The PDK used here is IHP SG13G2 with a modified .lib file: the timing, capacitance and power values were changed, while the .lef, .gds and wire RC files are unchanged. All results below are for the modified .lib, and differ from what the original PDK gives.

===== src/rtl/result_drain.sv =====
// result_drain: captures one NxN product matrix (row-major) into a single buffer,
// then drains it as a valid/ready stream tagged with row/column indices.
module result_drain #(
   parameter int unsigned DW = 10,
   parameter int unsigned N  = 3
) (
   input  logic          clk,
   input  logic          rst_n,
   input  logic          clear,
   input  logic          res_valid,
   input  logic [DW-1:0] res_data,
   input  logic          res_last,
   output logic          res_ready,
   output logic          out_valid,
   output logic [DW-1:0] out_data,
   output logic [1:0]    out_row,
   output logic [1:0]    out_col,
   input  logic          out_ready,
   output logic          done,
   output logic          err
);

   localparam int unsigned NE = N * N;
   localparam int unsigned CW = $clog2(NE);

   typedef enum logic {
      FILL,
      DRAIN
   } state_t;

   state_t        state;
   state_t        state_next;
   logic [CW-1:0] wr_cnt;
   logic [CW-1:0] rd_cnt;
   logic [DW-1:0] buffer [NE];
   logic          accept;
   logic          xfer;
   logic          wr_last;
   logic          rd_last;

   assign res_ready = (state == FILL);
   assign out_valid = (state == DRAIN);
   assign accept    = res_valid && res_ready;
   assign xfer      = out_ready && out_valid;
   assign wr_last   = (wr_cnt == CW'(NE - 1));
   assign rd_last   = (rd_cnt == CW'(NE - 1));

   always_ff @(posedge clk or negedge rst_n) begin
      if (!rst_n) begin
         state <= FILL;
      end else begin
         state <= state_next;
      end
   end

   always_comb begin
      state_next = state;
      if (clear) begin
         state_next = FILL;
      end else begin
         unique case (state)
            FILL:    if (accept && wr_last) state_next = DRAIN;
            DRAIN:   if (xfer && rd_last)   state_next = FILL;
            default: state_next = FILL;
         endcase
      end
   end

   // out_* are preloaded with element 0 on the final accept so the first DRAIN
   // cycle already presents valid registered data.
   always_ff @(posedge clk or negedge rst_n) begin
      if (!rst_n) begin
         wr_cnt   <= '0;
         rd_cnt   <= '0;
         buffer   <= '{default: '0};
         out_data <= '0;
         out_row  <= '0;
         out_col  <= '0;
         done     <= 1'b0;
         err      <= 1'b0;
      end else if (clear) begin
         wr_cnt   <= '0;
         rd_cnt   <= '0;
         out_data <= '0;
         out_row  <= '0;
         out_col  <= '0;
         done     <= 1'b0;
         err      <= 1'b0;
      end else begin
         done <= 1'b0;
         if (accept) begin
            buffer[wr_cnt] <= res_data;
            wr_cnt         <= wr_last ? '0 : wr_cnt + 1'b1;
            if (res_last != wr_last) err <= 1'b1;
            if (wr_last) begin
               out_data <= buffer[0];
               out_row  <= '0;
               out_col  <= '0;
            end
         end
         if (xfer) begin
            if (rd_last) begin
               rd_cnt <= '0;
               done   <= 1'b1;
            end else begin
               rd_cnt   <= rd_cnt + 1'b1;
               out_data <= buffer[rd_cnt + 1'b1];
               if (out_col == 2'(N - 1)) begin
                  out_col <= '0;
                  out_row <= out_row + 1'b1;
               end else begin
                  out_col <= out_col + 1'b1;
               end
            end
         end
      end
   end

endmodule


===== config.mk =====
export PLATFORM = ihp-sg13g2
export DESIGN_NAME = result_drain
export DESIGN_NICKNAME = d
export VERILOG_FILES = /design/src/rtl/result_drain.sv
export SDC_FILE = /design/constraint.sdc
export NUM_CORES = 1
export LEC_CHECK = 0
export ABC_AREA = 0
export BUFFER_PORTS_ARGS = -buffer_cell sg13g2_buf_1
export CAP_MARGIN = 20
export CORE_MARGIN = 20
export CORE_UTILIZATION = 30
export DETAILED_ROUTE_END_ITERATION = 12
export GPL_TIMING_DRIVEN = 0
export LIB_FILES = /design/modified/sg13g2_stdcell_typ_1p20V_25C.lib
export REMOVE_ABC_BUFFERS = 1
export SLEW_MARGIN = 10
export SYNTH_ARGS = -nofsm -noshare
export SYNTH_HDL_FRONTEND = slang
export SYNTH_SLANG_ARGS = --single-unit

===== constraint.sdc =====
create_clock -name clk -period 1.9 [get_ports clk]
set_clock_uncertainty 0.2 [all_clocks]
set_input_delay 0.095 -clock clk [delete_from_list [all_inputs] [get_ports clk]]
set_output_delay 0.095 -clock clk [all_outputs]
set_load 0.02 [all_outputs]

===== ihp-sg13g2_excerpts/config.mk =====
# Excerpt of ihp-sg13g2/config.mk
# A value set with ?= is a default, which the design's own settings replace.
export DONT_USE_CELLS += \
sg13g2_lgcp_1 \
sg13g2_sighold \
sg13g2_slgcp_1 \
sg13g2_dfrbp_2
export CORE_MARGIN ?= 17.5
export PLACE_DENSITY ?= 0.65
export MIN_ROUTING_LAYER    ?= Metal2
export MAX_ROUTING_LAYER    ?= Metal5

===== ihp-sg13g2_excerpts/tech.lef =====
# Excerpt of ihp-sg13g2/lef/sg13g2_tech.lef
LAYER Metal1
  TYPE ROUTING ;
  DIRECTION HORIZONTAL ;
  PITCH 0.42 ;
  WIDTH 0.16 ;
END Metal1
LAYER Metal2
  TYPE ROUTING ;
  DIRECTION VERTICAL ;
  PITCH 0.48 ;
  WIDTH 0.20 ;
END Metal2
LAYER Metal3
  TYPE ROUTING ;
  DIRECTION HORIZONTAL ;
  PITCH 0.42 ;
  WIDTH 0.20 ;
END Metal3
LAYER Metal4
  TYPE ROUTING ;
  DIRECTION VERTICAL ;
  PITCH 0.48 ;
  WIDTH 0.20 ;
END Metal4
LAYER Metal5
  TYPE ROUTING ;
  DIRECTION HORIZONTAL ;
  PITCH 0.42 ;
  WIDTH 0.20 ;
END Metal5
# Excerpt of ihp-sg13g2/lef/sg13g2_stdcell.lef
SITE CoreSite
  CLASS CORE ;
  SIZE 0.48 BY 3.78 ;
END CoreSite

===== ihp-sg13g2_excerpts/setRC.tcl =====
# Excerpt of ihp-sg13g2/setRC.tcl
# kohm/um and pF/um, for estimates until the routed wires are extracted.
set_layer_rc -layer Metal2 -resistance 2.53519E-03 -capacitance 1.69121E-04
set_layer_rc -layer Metal3 -resistance 1.54329E-03 -capacitance 1.82832E-04
set_layer_rc -layer Metal4 -resistance 6.31424E-04 -capacitance 1.66454E-04
set_layer_rc -layer Metal5 -resistance 6.84051E-04 -capacitance 8.57431E-05
set_wire_rc -signal -resistance 2.07259E-03 -capacitance 1.73072E-04
set_wire_rc -clock -resistance 2.48603E-03 -capacitance 1.44812E-04

===== ihp-sg13g2_excerpts/modified/cells.lib =====
/* modified .lib: these are not the original PDK's values */
/* Excerpt of the modified library that the flow read. It holds, for a selection of cell families,
   the type with the most total area after synthesis of the first run. Some cells of the worst setup
   path after synthesis of the first run are included. Delay tables are given for some arcs of that
   path, cut to the rows and columns near its slews and loads. Of an arc's conditions, only those
   that set its delay on the path are kept. The other tables are samples, cut to their first index
   points. Other cells, attributes and tables are omitted. */
/* /design/modified/sg13g2_stdcell_typ_1p20V_25C.lib (modified) */
library (sg13g2_stdcell_typ_1p20V_25C) {
  delay_model : table_lookup;
  capacitive_load_unit (1,pf);
  leakage_power_unit : "1pW";
  time_unit : "1ns";
  voltage_unit : "1V";
  nom_voltage : 1.2;
  power_lut_template (POWER_7x7ds1) {
    variable_1 : input_transition_time;
    variable_2 : total_output_net_capacitance;
  }
  lu_table_template (TIMING_DELAY_7x7ds1) {
    variable_1 : input_net_transition;
    variable_2 : total_output_net_capacitance;
  }
  power_lut_template (passive_POWER_7x1ds1) {
    variable_1 : input_transition_time;
  }
  cell (sg13g2_a22oi_1) {
    area : 10.8486;
    cell_leakage_power : 105.537;
    pin (Y) {
      direction : "output";
      function : "!((A1*A2)+(B1*B2))";
      timing () {
        related_pin : "A1";
        timing_sense : negative_unate;
        timing_type : combinational;
        cell_rise (TIMING_DELAY_7x7ds1) {
          index_1 ("0.0186, 0.0966, 0.174");
          index_2 ("0.001, 0.0234, 0.039");
          values ( \
            "0.0562383, 0.192972, 0.286771", \
            "0.0853091, 0.22761, 0.321797", \
            "0.102597, 0.256442, 0.351471" \
          );
        }
      }
      internal_power () {
        related_pin : "B2";
        rise_power (POWER_7x7ds1) {
          index_1 ("0.0186, 0.0966");
          index_2 ("0.001, 0.0234, 0.039");
          values ( \
            "0.00323952, 0.00354542, 0.00353065", \
            "0.002908, 0.00326234, 0.00333798" \
          );
        }
      }
    }
    pin (A1) {
      direction : "input";
      capacitance : 0.00276221;
    }
    pin (A2) {
      direction : "input";
      capacitance : 0.00275516;
    }
    pin (B1) {
      direction : "input";
      capacitance : 0.0027037;
    }
    pin (B2) {
      direction : "input";
      capacitance : 0.0026837;
    }
  }
  cell (sg13g2_buf_1) {
    area : 7.2576;
    cell_leakage_power : 108.111;
    pin (X) {
      direction : "output";
      function : "A";
    }
    pin (A) {
      direction : "input";
      capacitance : 0.00262553;
    }
  }
  cell (sg13g2_buf_8) {
    area : 23.5872;
    pin (X) {
      direction : "output";
      function : "A";
      timing () {
        related_pin : "A";
        timing_sense : positive_unate;
        timing_type : combinational;
        cell_rise (TIMING_DELAY_7x7ds1) {
          index_1 ("0.0186, 0.0966, 0.174");
          index_2 ("0.001, 0.1872");
          values ( \
            "0.0463724, 0.10683", \
            "0.0777532, 0.139187", \
            "0.0981691, 0.161232" \
          );
        }
      }
    }
    pin (A) {
      direction : "input";
      capacitance : 0.0099363;
    }
  }
  cell (sg13g2_dfrbpq_1) {
    area : 48.9888;
    cell_leakage_power : 275.679;
    pin (Q) {
      direction : "output";
      function : "IQ";
      timing () {
        related_pin : "CLK";
        timing_sense : non_unate;
        timing_type : rising_edge;
        cell_fall (TIMING_DELAY_7x7ds1) {
          index_1 ("0.0186, 0.0966, 0.174");
          index_2 ("0.0234, 0.039, 0.0648, 0.108");
          values ( \
            "0.276036, 0.321725, 0.397134, 0.523318", \
            "0.325846, 0.371716, 0.447085, 0.57307", \
            "0.359181, 0.405001, 0.480347, 0.606327" \
          );
        }
      }
    }
    pin (CLK) {
      direction : "input";
      capacitance : 0.00227114;
      internal_power () {
        rise_power (passive_POWER_7x1ds1) {
          index_1 ("0.0186, 0.0966, 0.174");
          values ( \
            "0.0142504, 0.013752, 0.0137861" \
          );
        }
      }
    }
    pin (D) {
      direction : "input";
      capacitance : 0.00116409;
    }
    pin (RESET_B) {
      direction : "input";
      capacitance : 0.00417106;
    }
    ff (IQ,IQN) {
      clear : "RESET_B'";
      clocked_on : "CLK";
      next_state : "D";
    }
  }
  cell (sg13g2_inv_1) {
    area : 5.4432;
    cell_leakage_power : 65.5233;
    pin (Y) {
      direction : "output";
      function : "!(A)";
    }
    pin (A) {
      direction : "input";
      capacitance : 0.00235131;
    }
  }
  cell (sg13g2_inv_8) {
    area : 18.144;
    pin (Y) {
      direction : "output";
      function : "!(A)";
      timing () {
        related_pin : "A";
        timing_sense : negative_unate;
        timing_type : combinational;
        cell_rise (TIMING_DELAY_7x7ds1) {
          index_1 ("0.174, 0.3294, 0.6408");
          index_2 ("0.001, 0.1872");
          values ( \
            "0.0450221, 0.197615", \
            "0.054279, 0.261266", \
            "0.0643479, 0.353539" \
          );
        }
      }
    }
    pin (A) {
      direction : "input";
      capacitance : 0.0184096;
    }
  }
  cell (sg13g2_mux2_1) {
    area : 18.144;
    cell_leakage_power : 219.242;
    pin (X) {
      direction : "output";
      function : "(!S*A0)+(S*A1)";
      timing () {
        related_pin : "S";
        timing_sense : negative_unate;
        timing_type : combinational;
        when : "(A0 * !A1)";
        cell_fall (TIMING_DELAY_7x7ds1) {
          index_1 ("0.0186, 0.0966");
          index_2 ("0.001, 0.0234, 0.039");
          values ( \
            "0.153854, 0.227199, 0.2673", \
            "0.190911, 0.264177, 0.304413" \
          );
        }
      }
      internal_power () {
        related_pin : "S";
        rise_power (POWER_7x7ds1) {
          index_1 ("0.0186, 0.0966, 0.174");
          index_2 ("0.001, 0.0234");
          values ( \
            "0.00989368, 0.0103085", \
            "0.00979412, 0.0101879", \
            "0.00976011, 0.0100768" \
          );
        }
      }
    }
    pin (A0) {
      direction : "input";
      capacitance : 0.00297519;
    }
    pin (A1) {
      direction : "input";
      capacitance : 0.00308653;
    }
    pin (S) {
      direction : "input";
      capacitance : 0.00540383;
    }
  }
  cell (sg13g2_nand2_1) {
    area : 7.2576;
    cell_leakage_power : 66.6214;
    pin (Y) {
      direction : "output";
      function : "!(A*B)";
    }
    pin (A) {
      direction : "input";
      capacitance : 0.00300137;
    }
    pin (B) {
      direction : "input";
      capacitance : 0.00309724;
    }
  }
  cell (sg13g2_nand2_2) {
    area : 10.8864;
    pin (Y) {
      direction : "output";
      function : "!(A*B)";
      timing () {
        related_pin : "A";
        timing_sense : negative_unate;
        timing_type : combinational;
        cell_fall (TIMING_DELAY_7x7ds1) {
          index_1 ("0.0186, 0.0966");
          index_2 ("0.001, 0.0468, 0.078");
          values ( \
            "0.0333108, 0.154184, 0.233982", \
            "0.058397, 0.203862, 0.284629" \
          );
        }
      }
    }
    pin (A) {
      direction : "input";
      capacitance : 0.00581528;
    }
    pin (B) {
      direction : "input";
      capacitance : 0.00594166;
    }
  }
  cell (sg13g2_nor2_1) {
    area : 7.2576;
    cell_leakage_power : 73.8019;
    pin (Y) {
      direction : "output";
      function : "!(A+B)";
      timing () {
        related_pin : "B";
        timing_sense : negative_unate;
        timing_type : combinational;
        cell_rise (TIMING_DELAY_7x7ds1) {
          index_1 ("0.0186, 0.0966");
          index_2 ("0.001, 0.0234");
          values ( \
            "0.0294183, 0.139344", \
            "0.0484042, 0.168646" \
          );
        }
      }
    }
    pin (A) {
      direction : "input";
      capacitance : 0.00374004;
    }
    pin (B) {
      direction : "input";
      capacitance : 0.00359044;
    }
  }
  cell (sg13g2_o21ai_1) {
    area : 9.072;
    cell_leakage_power : 129.173;
    pin (Y) {
      direction : "output";
      function : "!((A1+A2)*B1)";
      timing () {
        related_pin : "A1";
        timing_sense : negative_unate;
        timing_type : combinational;
        cell_rise (TIMING_DELAY_7x7ds1) {
          index_1 ("0.0186, 0.0966, 0.174");
          index_2 ("0.001, 0.0234, 0.039");
          values ( \
            "0.0634994, 0.212446, 0.314435", \
            "0.0905809, 0.24323, 0.345488", \
            "0.10819, 0.269577, 0.372209" \
          );
        }
      }
    }
    pin (A1) {
      direction : "input";
      capacitance : 0.00397843;
    }
    pin (A2) {
      direction : "input";
      capacitance : 0.00394191;
    }
    pin (B1) {
      direction : "input";
      capacitance : 0.00378736;
    }
  }
  cell (sg13g2_or2_1) {
    area : 9.072;
    cell_leakage_power : 75.8307;
    pin (X) {
      direction : "output";
      function : "(A+B)";
    }
    pin (A) {
      direction : "input";
      capacitance : 0.00219719;
    }
    pin (B) {
      direction : "input";
      capacitance : 0.00204444;
    }
  }
  cell (sg13g2_or4_1) {
    area : 14.5152;
    pin (X) {
      direction : "output";
      function : "(A+B+C+D)";
      timing () {
        related_pin : "D";
        timing_sense : positive_unate;
        timing_type : combinational;
        cell_fall (TIMING_DELAY_7x7ds1) {
          index_1 ("0.0966, 0.174");
          index_2 ("0.001, 0.0234");
          values ( \
            "0.188231, 0.286627", \
            "0.215319, 0.314166" \
          );
        }
      }
    }
    pin (A) {
      direction : "input";
      capacitance : 0.00230319;
    }
    pin (B) {
      direction : "input";
      capacitance : 0.00222246;
    }
    pin (C) {
      direction : "input";
      capacitance : 0.00219331;
    }
    pin (D) {
      direction : "input";
      capacitance : 0.00212024;
    }
  }
  cell (sg13g2_xnor2_1) {
    area : 14.5152;
    cell_leakage_power : 109.07;
    pin (Y) {
      direction : "output";
      function : "!(A^B)";
      timing () {
        related_pin : "A";
        timing_sense : non_unate;
        timing_type : combinational;
        cell_rise (TIMING_DELAY_7x7ds1) {
          index_1 ("0.0186, 0.0966");
          index_2 ("0.001, 0.0234");
          values ( \
            "0.055484, 0.190143", \
            "0.0835766, 0.222955" \
          );
        }
      }
    }
    pin (A) {
      direction : "input";
      capacitance : 0.0053407;
    }
    pin (B) {
      direction : "input";
      capacitance : 0.00483389;
    }
  }
}

(results with the modified .lib)
# Word level (Yosys, flattened, before mapping)
# Index checks and enable logic that the tools add are counted.
# W data, S select, Z words.
[totals]
regBits = 115
inputBits = 16
output_inout_bits = 18
[classes]
add_sub_neg = 4
n_lt_le_gt_ge = 3
eq_ne = 4
n_mux = 39
n_bitwise = 4
n_reduce_logical = 10
[ops]
columns = ["operator", "count"]
rows = [
  ["$bwmux W90", 1],
  ["$mux W10", 8],
  ["$bmux W10 S4", 1],
  ["$demux W10 S4", 1],
  ["$mux W2", 12],
  ["$mux W4", 6],
  ["$ge A5 B5 Y1 const B", 2],
  ["$not A4 Y5", 2],
  ["$mux W1", 9],
  ["$add A4 B1 Y4 const B", 2],
  ["$eq A4 B4 Y1 const B", 2],
  ["$reduce_bool A2 Y1", 3],
  ["$logic_and A1 B1 Y1", 5],
  ["$lt A5 B1 Y1 const B", 1],
  ["$add A2 B1 Y2 const B", 2],
  ["$reduce_and A2 Y1", 2],
  ["$eq A2 B2 Y1 const B", 1],
  ["$not A1 Y1", 2],
  ["$pmux W1 S2", 1],
  ["$ne A1 B1 Y1", 1],
]

# Depth between registers and ports, before layout
# Gate-level depths: netlist of the first run.
[depth]
word_depth = 8
mapped_depth = 7
depth_no_buf = 5

# Worst setup path after synthesis of the first run
# Ideal clock, no wire load.
[synth_timing]
path_kind = "register -> register"
from = "register state, in the netlist out_valid"
to = "register buffer[50] (netlist bit)"
setup_time_ns = 0.162
arrival_ns = 1.149
path_slack_ns = 0.388
path_stages_with_launch = 8
n_path_buf = 2
synth_period_minus_slack_ns = 1.512
path_cell_list = "dfrbpq_1 -> inv_8 -> nand2_2 -> or4_1 -> buf_2 -> nor2_1 -> buf_8 -> mux2_1"
[synth_between]
elab_chain_cells = 3
[synth_lines]
columns = ["element", "line", "rtl"]
rows = [
  ["start: declaration", "31", "state_t state;"],
  ["start signal: assignment", "52", "state <= state_next;"],
  ["$not A1 Y1", "n/a", ""],
  ["named net res_ready", "13", "output logic res_ready,"],
  ["$logic_and A1 B1 Y1", "43", "assign accept = res_valid && res_ready;"],
  ["$reduce_and A2 Y1 (no line)", "n/a", ""],
  ["end signal: indexed assignment", "92", "buffer[wr_cnt] <= res_data;"],
  ["end: declaration", "35", "logic [DW-1:0] buffer [NE];"],
]
# The timed path passes the listed nets, and every way through them passes these cells.
# A chain may end at the register's enable or synchronous reset.

# Worst setup path in the final report of the first run
[layout_timing]
from = "register state, in the netlist out_valid"
to = "register buffer[63] (netlist bit)"
[layout_between]
elab_chain_cells = 3
[layout_lines]
columns = ["element", "line"]
rows = [
  ["$not A1 Y1", "n/a"],
  ["$logic_and A1 B1 Y1", "43"],
  ["$reduce_and A2 Y1 (no line)", "n/a"],
]
# No other way between the ends.

# Cells and area after synthesis of the first run, for the excerpt's cell types
[synth_cells_by_type]
columns = ["lib_cell", "count", "total_area_um2"]
rows = [
  ["dfrbpq_1", 115, 5633.7],
  ["mux2_1", 90, 1633.0],
  ["a22oi_1", 22, 238.7],
  ["nand2_1", 18, 130.6],
  ["buf_1", 17, 123.4],
  ["buf_8", 5, 117.9],
  ["nor2_1", 13, 94.3],
  ["inv_1", 8, 43.5],
  ["xnor2_1", 2, 29.0],
  ["inv_8", 1, 18.1],
  ["or2_1", 2, 18.1],
  ["or4_1", 1, 14.5],
  ["nand2_2", 1, 10.9],
  ["o21ai_1", 1, 9.1],
  ["types not in the excerpt (19)", 81, 1487.8],
  ["total", 377, 9602.8],
]

# Worst setup path after synthesis of the first run, arc by arc
# Ideal clock, no wire load.
[synth_path_start]
path_kind = "register -> register"
launch_clock_arrival_ns = 0.0000
[synth_path_arcs]
columns = ["lib_cell", "arc", "edges", "input_slew_ns", "load_pF", "arc_delay_ns"]
rows = [
  ["dfrbpq_1", "CLK->Q", "rise->fall", 0.0000, 0.0495, 0.3406],
  ["inv_8", "A->Y", "fall->rise", 0.2065, 0.0259, 0.0689],
  ["nand2_2", "A->Y", "rise->fall", 0.0600, 0.0250, 0.1168],
  ["or4_1", "D->X", "fall->fall", 0.1075, 0.0030, 0.2008],
  ["buf_2", "A->X", "fall->fall", 0.0479, 0.0234, 0.0872],
  ["nor2_1", "B->Y", "fall->rise", 0.0405, 0.0101, 0.0806],
  ["buf_8", "A->X", "rise->rise", 0.0877, 0.0545, 0.0918],
  ["mux2_1", "S->X", "rise->fall", 0.0356, 0.0012, 0.1625],
]
[synth_path_end]
arrival_ns = 1.1492
required_time_ns = 1.5375
path_slack_ns = 0.3884

(results with the modified .lib)
==> results.sh, run 1 <==
export IMPL_dp_hpwl_mm=13.3
export IMPL_syn_avg_cell_area_um2=25.5
export IMPL_drv_fanout=1
export IMPL_fmax_mhz=550
export IMPL_antenna_found_initial=0
export IMPL_yosysSeqAreaShare=0.587
export IMPL_drv_slew=0
export IMPL_start_kind="flop"
export IMPL_grt_pass1_wl_mm=29.5
export IMPL_globalRoutemetal3Util=0.0898
export IMPL_max_stage_delay_ps=330
export IMPL_route_detailed_drc=0
export IMPL_pin_count=34
export IMPL_r2r_end="buffer[63]$_DFFE_PN0P_"
export IMPL_leakagePower_nw=1090
export IMPL_synth_ff_type="dfrbpq_1"
export IMPL_cts_buffer_depth=3
export IMPL_ys_types=33
export IMPL_cts_buffers=49
export IMPL_drt_pre_antenna_iters=4
export IMPL_min_from="res_data[5]"
export IMPL_path_buf_inv=3
export IMPL_grt_max_degree=17
export IMPL_min_to="buffer[15]$_DFFE_PN0P_"
export IMPL_synth_seq_cells=115
export IMPL_status="finished, violations left"
export IMPL_num_rows=46
export IMPL_cp_data_required_time_ps=1850
export IMPL_routedWlPerCell_um=37.0
export IMPL_fin_ws_ps=80.8
export IMPL_die_h_um=219
export IMPL_path_clk_slew_ps=20
export IMPL_grt_pass1_vias=3893
export IMPL_r2r_slack_ps=80
export IMPL_core_area_um2=31000
export IMPL_final_antenna_net_count=0
export IMPL_clock_root_buffer="buf_8"
export IMPL_hold_depth=3
export IMPL_die_area_um2=47900
export IMPL_drt_iter0_markers=122
export IMPL_violations="max-fanout violations"
export IMPL_drive_above_1_share=0.152
export IMPL_cts_tree="done"
export IMPL_fin_cells=527
export IMPL_maxCapViolations=0
export IMPL_use_metal4=0
export IMPL_nets=532
export IMPL_clkSinkCount=115
export IMPL_cp_top_family="simple AND/OR/NAND/NOR gates"
export IMPL_clk_latency_ps=310
export IMPL_critical_path_class="reg2reg"
export IMPL_port_buffers=33
export IMPL_place_ws_ps=-438
export IMPL_slew_headroom=0.854
export IMPL_antenna_cells=0
export IMPL_yosysWarnings=1
export IMPL_syn_area_um2=9600
export IMPL_dp_cells=431
export IMPL_hold_violations=0
export IMPL_ctsHtreeMaxLevel=5
export IMPL_grt_overflow_total=0
export IMPL_fin_tns_setup_ps=0
export IMPL_synth_cells=377
export IMPL_period_share=0.957
export IMPL_hold_path_class="in2reg"
export IMPL_wl_mm=19.5
export IMPL_p_per_area_nw_per_um2=826
export IMPL_end_kind="flop"
export IMPL_areaGrowthSynthToFinish_pct=23.7
export IMPL_n_fill_cell=1832
export IMPL_fp_dieW_um=219
export IMPL_path_max_fanout=8
export IMPL_dr_total_vias=3617
export IMPL_setup_viol=0
export IMPL_worst_pin_slew_ps=365
export IMPL_place_gp_congestion=0.483
export IMPL_track_usage=0.0549
export IMPL_cp_cell_sequence="inv_8 > nand2_2 > or4_1 > buf_4 > nor3_2 > buf_2 > mux2_1"
export IMPL_start_util=0.309
export IMPL_metal2_usage=0.135
export IMPL_reg2regPathDepth=7
export IMPL_globalRoute_busiestLayer="Metal2"
export IMPL_taps=0
export IMPL_r2r_start="out_valid$_DFF_PN0_"
export IMPL_slowest_stage="dfrbpq_1"
export IMPL_viasPerCell=6.86
export IMPL_worstSetupStartpoint="out_valid$_DFF_PN0_"
export IMPL_worstPathArrival_ps=1770
export IMPL_fin_crit_ps=1820
export IMPL_ir_drop_mv=11.1
-- timing repair --
action / CTS / global route
resized for setup: 15 / 6
endpoints found under the hold margin: 103 / 0
setup buffers: 2 / 15
endpoints found under the setup margin: 44 / 64
hold buffers: 17 / 0
pin swaps: 1 / 8
-- power breakdown --
| part | total [mW] | switching (mW) | internal, mW |
|---|---|---|---|
| clock | 4.80 | 1.01 | 3.79 |
| combinational | 0.353 | 0.127 | 0.226 |
| sequential | 4.66 | 0.0706 | 4.59 |
| total | 9.82 | 1.21 | 8.61 |
-- Yosys cell counts (2+ instances only) --
cell      number  share of area
dfrbpq_1     115           0.59
mux2_1        90           0.17
a22oi_1       22          0.025
mux4_1        20          0.079
nand2_1       18          0.014
buf_1         17          0.013
nor2_1        13         0.0098
a21oi_1       10         0.0094
inv_1          8         0.0045
buf_2          7         0.0066
nand3_1        7         0.0066
nor3_1         7         0.0066
buf_8          5          0.012
nor3_2         5         0.0085
buf_4          4         0.0060
nand2b_1       4         0.0038
nand4_1        3         0.0034
nor4_2         3         0.0068
nor2b_1        2         0.0019
or2_1          2         0.0019
xnor2_1        2         0.0030
xor2_1         2         0.0030
-- stage by stage --
step | power (mW) | cell area, µm² | util | hold WS (ps)
floorplan | 4.87 | 9200 | - | -42.5
global placement | 4.97 | 9430 | 0.304 | 138
detailed placement | 5.00 | 9830 | 0.317 | 116
CTS | 9.83 | 11700 | 0.378 | 100
global route | 10.0 | 11900 | 0.383 | 113
finish | 9.82 | 11900 | 0.383 | 114
-- worst reg2reg max path: stages (launching register included) --
cell and delay (ps):
dfrbpq_1 330, inv_8 60, nand2_2 140, or4_1 300, buf_4 100, nor3_2 120
buf_2 190, mux2_1 220
-- worst max path at each step --
stage          slack [ps]  depth (start not counted)                     end
2_1_floorplan        -170                          5   out_data[0]$_DFF_PN0_
3_3_place_gp         -840                          5   out_data[0]$_DFF_PN0_
3_5_place_dp         -440                          8   out_data[5]$_DFF_PN0_
4_1_cts                10                          6  buffer[45]$_DFFE_PN0P_
5_1_grt                -1                          7  buffer[58]$_DFFE_PN0P_
6_report               80                          7  buffer[63]$_DFFE_PN0P_
-- kinds of logic (layout without fill, tap and decap cells) --
kind of cell | Yosys count | after routing | synth area share
buffers and inverters | 43 | 193 | 0.0489
AND/OR/NAND/NOR | 69 | 69 | 0.0693
XOR/XNOR | 4 | 4 | 0.00605
multiplexers | 110 | 110 | 0.249
flip-flops | 115 | 115 | 0.587
AO/OA/AOI/OAI | 36 | 36 | 0.0396
-- layer usage --
metal   vias up  routed length [µm]
Metal1     1779                   -
Metal2     1764               10100
Metal5        -                   0
Metal3       74                8900
Metal4        0                 534
-- flip-flops by register name (all words and copies together), names as in the netlist --
register	flops
done	1
out_data	10
rd_cnt	4
out_row	2
wr_cnt	4
out_valid	1
buffer	90
err	1
out_col	2
-- cell usage in the layout, fill, tap and decap left out, types with 2 or more instances in the layout --
cell type        n
dfrbpq_1       114
mux2_1          90
buf_1           90
buf_8           33
a22oi_1         22
inv_1           21
mux4_1          20
nand2_1         17
dlygate4sd3_1   17
buf_16          16
nor2_1          12
a21oi_1         10
buf_2           10
nand3_1          7
nor3_2           6
nor3_1           6
buf_4            5
nand2b_1         4
nor4_2           3
nand4_1          3
nand2_2          2
nor2b_1          2
xnor2_1          2
xor2_1           2
-- cell type report --
| cell class | count | area, µm² | share of cell area |
|---|---|---|---|
| clock buffer | 49 | 1500 | 0.127 |
| clock inverter | 13 | 70.8 | 0.00596 |
| inverter | 9 | 61.7 | 0.00519 |
| multi-input combinational | 219 | 3520 | 0.296 |
| sequential | 115 | 5640 | 0.474 |
| timing repair buffer | 122 | 1090 | 0.0921 |
Note: power is estimated with default switching activity, not from simulation.
==> inputs of run 2 (changes only) <==
- ABC_AREA: 0 -> 1
(results with the modified .lib)
==> run 2 against run 1 <==
  * The run still ends with max-fanout violations unresolved
  * Setup slack better by 20 ps
  * Die area is 11% higher
  * Core utilization decreased by 0.50 points
  * Design area up 12%
  * Cell count increased by 70%
  * Combinational power is 120% higher
  * Critical path depth did not move
  * Flip-flop and latch count unchanged
  * Count of clock-buffer cells in the layout stayed put
  * Critical path type unchanged
  * Critical endpoint is now err$_DFFE_PN0P_
==> results.sh, run 2 <==
export IMPL_status="finished, violations left"
export IMPL_violations="max-fanout violations"
export IMPL_grt_pass1_vias=5443
export IMPL_cts_tree="done"
export IMPL_max_stage_delay_ps=320
export IMPL_globalRoutemetal3Util=0.105
export IMPL_multiInputGateArea_um2=4310
export IMPL_use_metal4=0
export IMPL_grt_max_degree=17
export IMPL_largest_register="buffer"
export IMPL_path_clk_slew_ps=20
export IMPL_start_util=0.309
export IMPL_clkPwrFrac=0.461
export IMPL_slowest_stage="dlygate4sd3_1"
export IMPL_ctsHtreeMaxLevel=5
export IMPL_synth_cells=735
export IMPL_synth_simple_area_share=0.294
export IMPL_clk_latency_ps=310
export IMPL_layout_commonest_cell="nor2_1"
export IMPL_top_regs="buffer (90), out_data (10)"
export IMPL_synth_ff_type="dfrbpq_1"
export IMPL_largest_register_ffs=90
export IMPL_final_util=0.378
export IMPL_antenna_cells=0
export IMPL_leakagePower_nw=1220
export IMPL_cp_cell_sequence="inv_16 > nand3_1 > xnor2_1 > nand2_1 > dlygate4sd3_1 > o21ai_1 > dlygate4sd3_1"
export IMPL_nets=899
export IMPL_synth_commonest_cells="172 x nor2_1, 115 x dfrbpq_1, 87 x a21oi_1"
export IMPL_cp_data_required_time_ps=1860
export IMPL_power_mw=10.4
export IMPL_fin_cells=894
export IMPL_fmax_mhz=556
export IMPL_critical_path_class="reg2reg"
export IMPL_reg2regPathDepth=7
export IMPL_route_detailed_drc=0
export IMPL_fin_tns_setup_ps=0
export IMPL_metal2_usage=0.134
export IMPL_pwr_share_seq=0.465
export IMPL_wl_metal4_um=553
export IMPL_yosysTopAreaCellShare=0.516
export IMPL_fin_crit_ps=1800
export IMPL_setup_viol=0
export IMPL_clkSinkCount=115
export IMPL_dp_hpwl_mm=16.9
export IMPL_synth_mux_area_fraction=0
export IMPL_drive_above_1_share=0.150
export IMPL_layout_area_seq_um2=5640
export IMPL_synth_area_leader_cell="dfrbpq_1"
export IMPL_drt_pre_antenna_iters=4
export IMPL_period_share=0.947
export IMPL_fp_dieW_um=231
export IMPL_post_synth_top_count_cell="nor2_1"
export IMPL_dr_total_vias=5251
export IMPL_hold_violations=0
export IMPL_die_h_um=231
export IMPL_slew_headroom=0.894
export IMPL_r2r_end="err$_DFFE_PN0P_"
export IMPL_n_fill_cell=2293
export IMPL_routedWlPerCell_um=26.2
export IMPL_antenna_found_initial=0
export IMPL_ir_drop_mv=7.64
export IMPL_maxCapViolations=0
export IMPL_r2r_slack_ps=100
export IMPL_yosysSeqAreaShare=0.516
export IMPL_worst_pin_slew_ps=265
export IMPL_die_area_um2=53300
export IMPL_fin_ws_ps=101
export IMPL_drv_fanout=1
export IMPL_wl_mm=23.4
export IMPL_taps=0
export IMPL_grt_overflow_total=0
export IMPL_clock_root_buffer="buf_8"
export IMPL_cts_buffer_depth=3
export IMPL_synth_comb_area_leader="simple AND/OR/NAND/NOR gates"
export IMPL_start_kind="flop"
export IMPL_ys_types=26
export IMPL_r2r_start="wr_cnt[2]$_DFFE_PN0P_"
export IMPL_synth_seq_cells=115
export IMPL_track_usage=0.0593
export IMPL_drt_metal2_wl_mm=11.5
export IMPL_place_ws_ps=-631
export IMPL_whs_ps=78.6
export IMPL_synth_compound_area_share=0.0963
export IMPL_final_cell_area_um2=13300
export IMPL_grt_pass1_wl_mm=36.1
export IMPL_num_rows=49
export IMPL_syn_avg_cell_area_um2=14.9
export IMPL_drt_iter0_markers=284
export IMPL_path_max_fanout=6
export IMPL_synth_xor_area_frac=0.00266
export IMPL_pin_count=34
export IMPL_drv_slew=0
export IMPL_mostFrequentLayoutCells="171 x nor2_1, 113 x dfrbpq_1, 89 x buf_1"
export IMPL_dp_cells=805
export IMPL_core_area_um2=35300
export IMPL_viasPerCell=5.87
export IMPL_crit_top_cell="dlygate4sd3_1"
export IMPL_syn_area_um2=10900
export IMPL_globalRoute_busiestLayer="Metal2"
export IMPL_hold_path_class="in2async"
export IMPL_port_buffers=33
export IMPL_rsz0062_at_grt="false"
export IMPL_switching_share=0.139
export IMPL_combPwrFrac=0.075
export IMPL_synthTopCellsByArea="dfrbpq_1 52%, nor2_1 11%, a21oi_1 7.2%"
export IMPL_p_sw_mw=1.45
export IMPL_areaGrowthSynthToFinish_pct=22.1
export IMPL_placed_area_um2=11300
export IMPL_worstPathArrival_ps=1760
export IMPL_end_kind="flop"
export IMPL_yosysWarnings=1
export IMPL_p_per_area_nw_per_um2=783
export IMPL_p_int_mw=8.99
export IMPL_cts_buffers=49
export IMPL_final_antenna_net_count=0
export IMPL_routed_wl_metal3_mm=11.4
export IMPL_place_gp_congestion=0.486
-- run 2: kinds of logic (layout without fill, tap and decap cells) --
group                     after synthesis  count (layout)
AOI/OAI and AO/OA                     108             108
DFF                                   115             115
buffers and inverters                 126             285
xor gates and xnor gates                2               2
and+or+nand+nor                       384             384
-- run 2: final cells by class --
cell class / instances / area share
Multi-Input combinational cell: 494 / 0.323
Sequential cell: 115 / 0.423
Clock buffer: 49 / 0.113
Inverter: 91 / 0.0430
Timing Repair Buffer: 132 / 0.0930
Clock inverter: 13 / 0.00531
-- run 2: how the worst max path moves through the flow --
stage / startpoint / endpoint / slack [ps] / cells past startpoint
floorplan: rd_cnt[0]$_DFFE_PN0P_ / out_data[2]$_DFF_PN0_ / -310 / 8
global placement: rd_cnt[0]$_DFFE_PN0P_ / out_data[7]$_DFF_PN0_ / -1410 / 8
detailed placement: rd_cnt[1]$_DFFE_PN0P_ / out_data[1]$_DFF_PN0_ / -630 / 16
CTS: rd_cnt[0]$_DFFE_PN0P_ / out_data[3]$_DFF_PN0_ / 0.3 / 14
global route: rd_cnt[1]$_DFFE_PN0P_ / out_data[1]$_DFF_PN0_ / 4 / 16
finish: wr_cnt[2]$_DFFE_PN0P_ / err$_DFFE_PN0P_ / 100 / 7
-- run 2: power by group through the flow --
stage | sequential (mW) | clock, mW | combinational, mW
5_1_grt | 4.87 | 4.96 | 0.859
2_1_floorplan | 4.86 | 0 | 0.549
6_report | 4.85 | 4.81 | 0.782
3_5_place_dp | 4.87 | 0 | 0.722
4_1_cts | 4.85 | 4.82 | 0.773
3_3_place_gp | 4.90 | 0 | 0.663
-- run 2: routing by layer --
layer / vias up / share of wire
Metal5: - / 0
Metal4: 0 / 0.024
Metal3: 76 / 0.49
Metal2: 2459 / 0.49
Metal1: 2716 / -
-- run 2: critical path, delay by kind of cell, from the launching register on --
family                    cells  cell delay, ps
buffers and inverters         3             700
DFF                           1             310
and+or+nand+nor               2             280
xor gates and xnor gates      1             120
AOI/OAI and AO/OA             1              40
-- run 2: repair_timing --
item,4_1_cts,5_1_grt
endpoints found under the hold margin,102,0
endpoints found under the setup margin,80,36
resized for setup,23,18
pin swaps,3,2
hold buffers,16,0
setup buffers,6,6
==> inputs of run 3 (changes only) <==
- REMOVE_ABC_BUFFERS: 1 -> default
(results with the modified .lib)
==> run 3 against run 2 <==
  * The run still ends with max-fanout violations unresolved
  * Via count up 4.7%
  * Die area is the same
  * Register-to-register slack better by 50 ps
  * Worst hold slack worse by 6.2 ps
  * Design area rose by 0.65%
  * Global-route usage is 0.43 points higher
  * Largest cell class unchanged
  * Largest power group unchanged
  * Highest routed layer unchanged
==> results.sh, run 3 (synthesized netlist as in run 2, its figures left out) <==
export IMPL_drt_pre_antenna_iters=4
export IMPL_areaGrowthSynthToFinish_pct=22.9
export IMPL_route_detailed_drc=0
export IMPL_port_buffers=32
export IMPL_cp_cell_sequence="inv_1 > buf_2 > buf_1 > nor2_1 > nand2_1 > nand2_1 > nor2_1 > nor3_1 > nor2b_1 > nor2_1 > nor2b_1 > inv_2"
export IMPL_drt_metal2_wl_mm=13.2
export IMPL_multiInputGateArea_um2=4290
export IMPL_grt_max_degree=17
export IMPL_final_cell_area_um2=13400
export IMPL_clock_root_buffer="buf_8"
export IMPL_maxCapViolations=0
export IMPL_start_kind="flop"
export IMPL_rsz0062_at_grt="false"
export IMPL_place_gp_congestion=0.528
export IMPL_clk_latency_ps=320
export IMPL_routed_wl_metal3_mm=10.6
export IMPL_whs_ps=72.4
export IMPL_fp_dieW_um=231
export IMPL_placed_area_um2=11600
export IMPL_layout_area_seq_um2=5640
export IMPL_die_h_um=231
export IMPL_antenna_found_initial=0
export IMPL_largest_register_ffs=90
export IMPL_fin_crit_ps=1750
export IMPL_violations="max-fanout violations"
export IMPL_track_usage=0.0636
export IMPL_cts_buffer_depth=3
export IMPL_top_regs="buffer (90), out_data (10)"
export IMPL_cts_buffers=49
export IMPL_n_fill_cell=2204
export IMPL_hold_depth=4
export IMPL_leakagePower_nw=1230
export IMPL_end_kind="flop"
export IMPL_path_clk_slew_ps=20
export IMPL_power_mw=10.5
export IMPL_cp_data_required_time_ps=1860
export IMPL_period_share=0.922
export IMPL_viasPerCell=6.10
export IMPL_wl_mm=25.1
export IMPL_grt_pass1_vias=5569
export IMPL_slowest_stage="dfrbpq_2"
export IMPL_start_util=0.309
export IMPL_setup_viol=0
export IMPL_hold_violations=0
export IMPL_drv_slew=0
export IMPL_grt_pass1_wl_mm=38.5
export IMPL_largest_register="buffer"
export IMPL_core_area_um2=35300
export IMPL_path_max_fanout=8
export IMPL_final_antenna_net_count=0
export IMPL_routedWlPerCell_um=27.8
export IMPL_p_per_area_nw_per_um2=780
export IMPL_num_rows=49
export IMPL_mostFrequentLayoutCells="172 x nor2_1, 114 x dfrbpq_1, 92 x buf_1"
export IMPL_dp_hpwl_mm=18.5
export IMPL_crit_top_cell="nor2_1"
export IMPL_status="finished, violations left"
export IMPL_drt_iter0_markers=369
export IMPL_slew_headroom=0.818
export IMPL_wl_metal4_mm=1.25
export IMPL_grt_overflow_total=0
export IMPL_max_stage_delay_ps=290
export IMPL_worstPathArrival_ps=1710
export IMPL_clkSinkCount=115
export IMPL_nets=907
export IMPL_pin_count=34
export IMPL_final_util=0.380
export IMPL_hold_path_class="in2reg"
export IMPL_fmax_mhz=571
export IMPL_antenna_cells=0
export IMPL_worst_pin_slew_ps=457
export IMPL_ctsHtreeMaxLevel=5
export IMPL_layout_commonest_cell="nor2_1"
export IMPL_drive_above_1_share=0.151
export IMPL_reg2regPathDepth=12
export IMPL_critical_path_class="reg2reg"
export IMPL_die_area_um2=53300
export IMPL_ir_drop_mv=12.0
export IMPL_taps=0
export IMPL_dr_total_vias=5500
export IMPL_fin_tns_setup_ps=0
export IMPL_drv_fanout=1
export IMPL_cts_tree="done"
export IMPL_syn_num_nets=751
run 3: final cells by class:
class / instances / area share
Buffer: 35 / 0.0322
Clock inverter: 13 / 0.00527
Timing Repair Buffer: 105 / 0.0683
Sequential cell: 115 / 0.420
Inverter: 91 / 0.0421
Multi-Input combinational cell: 494 / 0.320
Clock buffer: 49 / 0.112
run 3: worst paths after layout:
kind,start,to,slack (ps)
max,rd_cnt[1]$_DFFE_PN0P_,out_data[2]$_DFF_PN0_,150
min,res_data[4],buffer[14]$_DFFE_PN0P_,70
max reg2reg,rd_cnt[1]$_DFFE_PN0P_,out_data[2]$_DFF_PN0_,150
min reg2reg,buffer[82]$_DFFE_PN0P_,buffer[82]$_DFFE_PN0P_,150
max in group asynchronous,rst_n,buffer[50]$_DFFE_PN0P_,1050
min in group asynchronous,rst_n,buffer[48]$_DFFE_PN0P_,80
run 3: through the flow:
stage               setup slack [ps]  instances
global route                    19.6        902
global placement                -865        767
detailed placement               101        824
floorplan                        487        735
CTS                             74.3        901
finish                           147        902
run 3: power breakdown:
part           internal, mW  total [mW]  switching (mW)
combinational         0.446       0.796           0.350
clock                  3.79        4.81            1.02
sequential             4.74        4.85           0.106
total                  8.98        10.5            1.47
run 3: metal layers:
layer / up-vias / track usage / share of wire
Metal1: 2729 / - / -
Metal5: - / 0 / 0
Metal3: 160 / 0.0934 / 0.42
Metal4: 0 / 0.00407 / 0.050
Metal2: 2611 / 0.165 / 0.53
run 3: worst max-delay path: cells and delay by family (launching register included):
kind | cells | cell delay, ps
AND/OR/NAND/NOR | 8 | 750
flip-flops | 1 | 290
buffers and inverters | 4 | 360
run 3: what timing repair did:
| action | 4_1_cts | 5_1_grt |
|---|---|---|
| hold buffers | 15 | 0 |
| endpoints found under the setup margin | 0 | 10 |
| endpoints found under the hold margin | 31 | 0 |
| setup buffers | 0 | 1 |
| resized for setup | 0 | 3 |
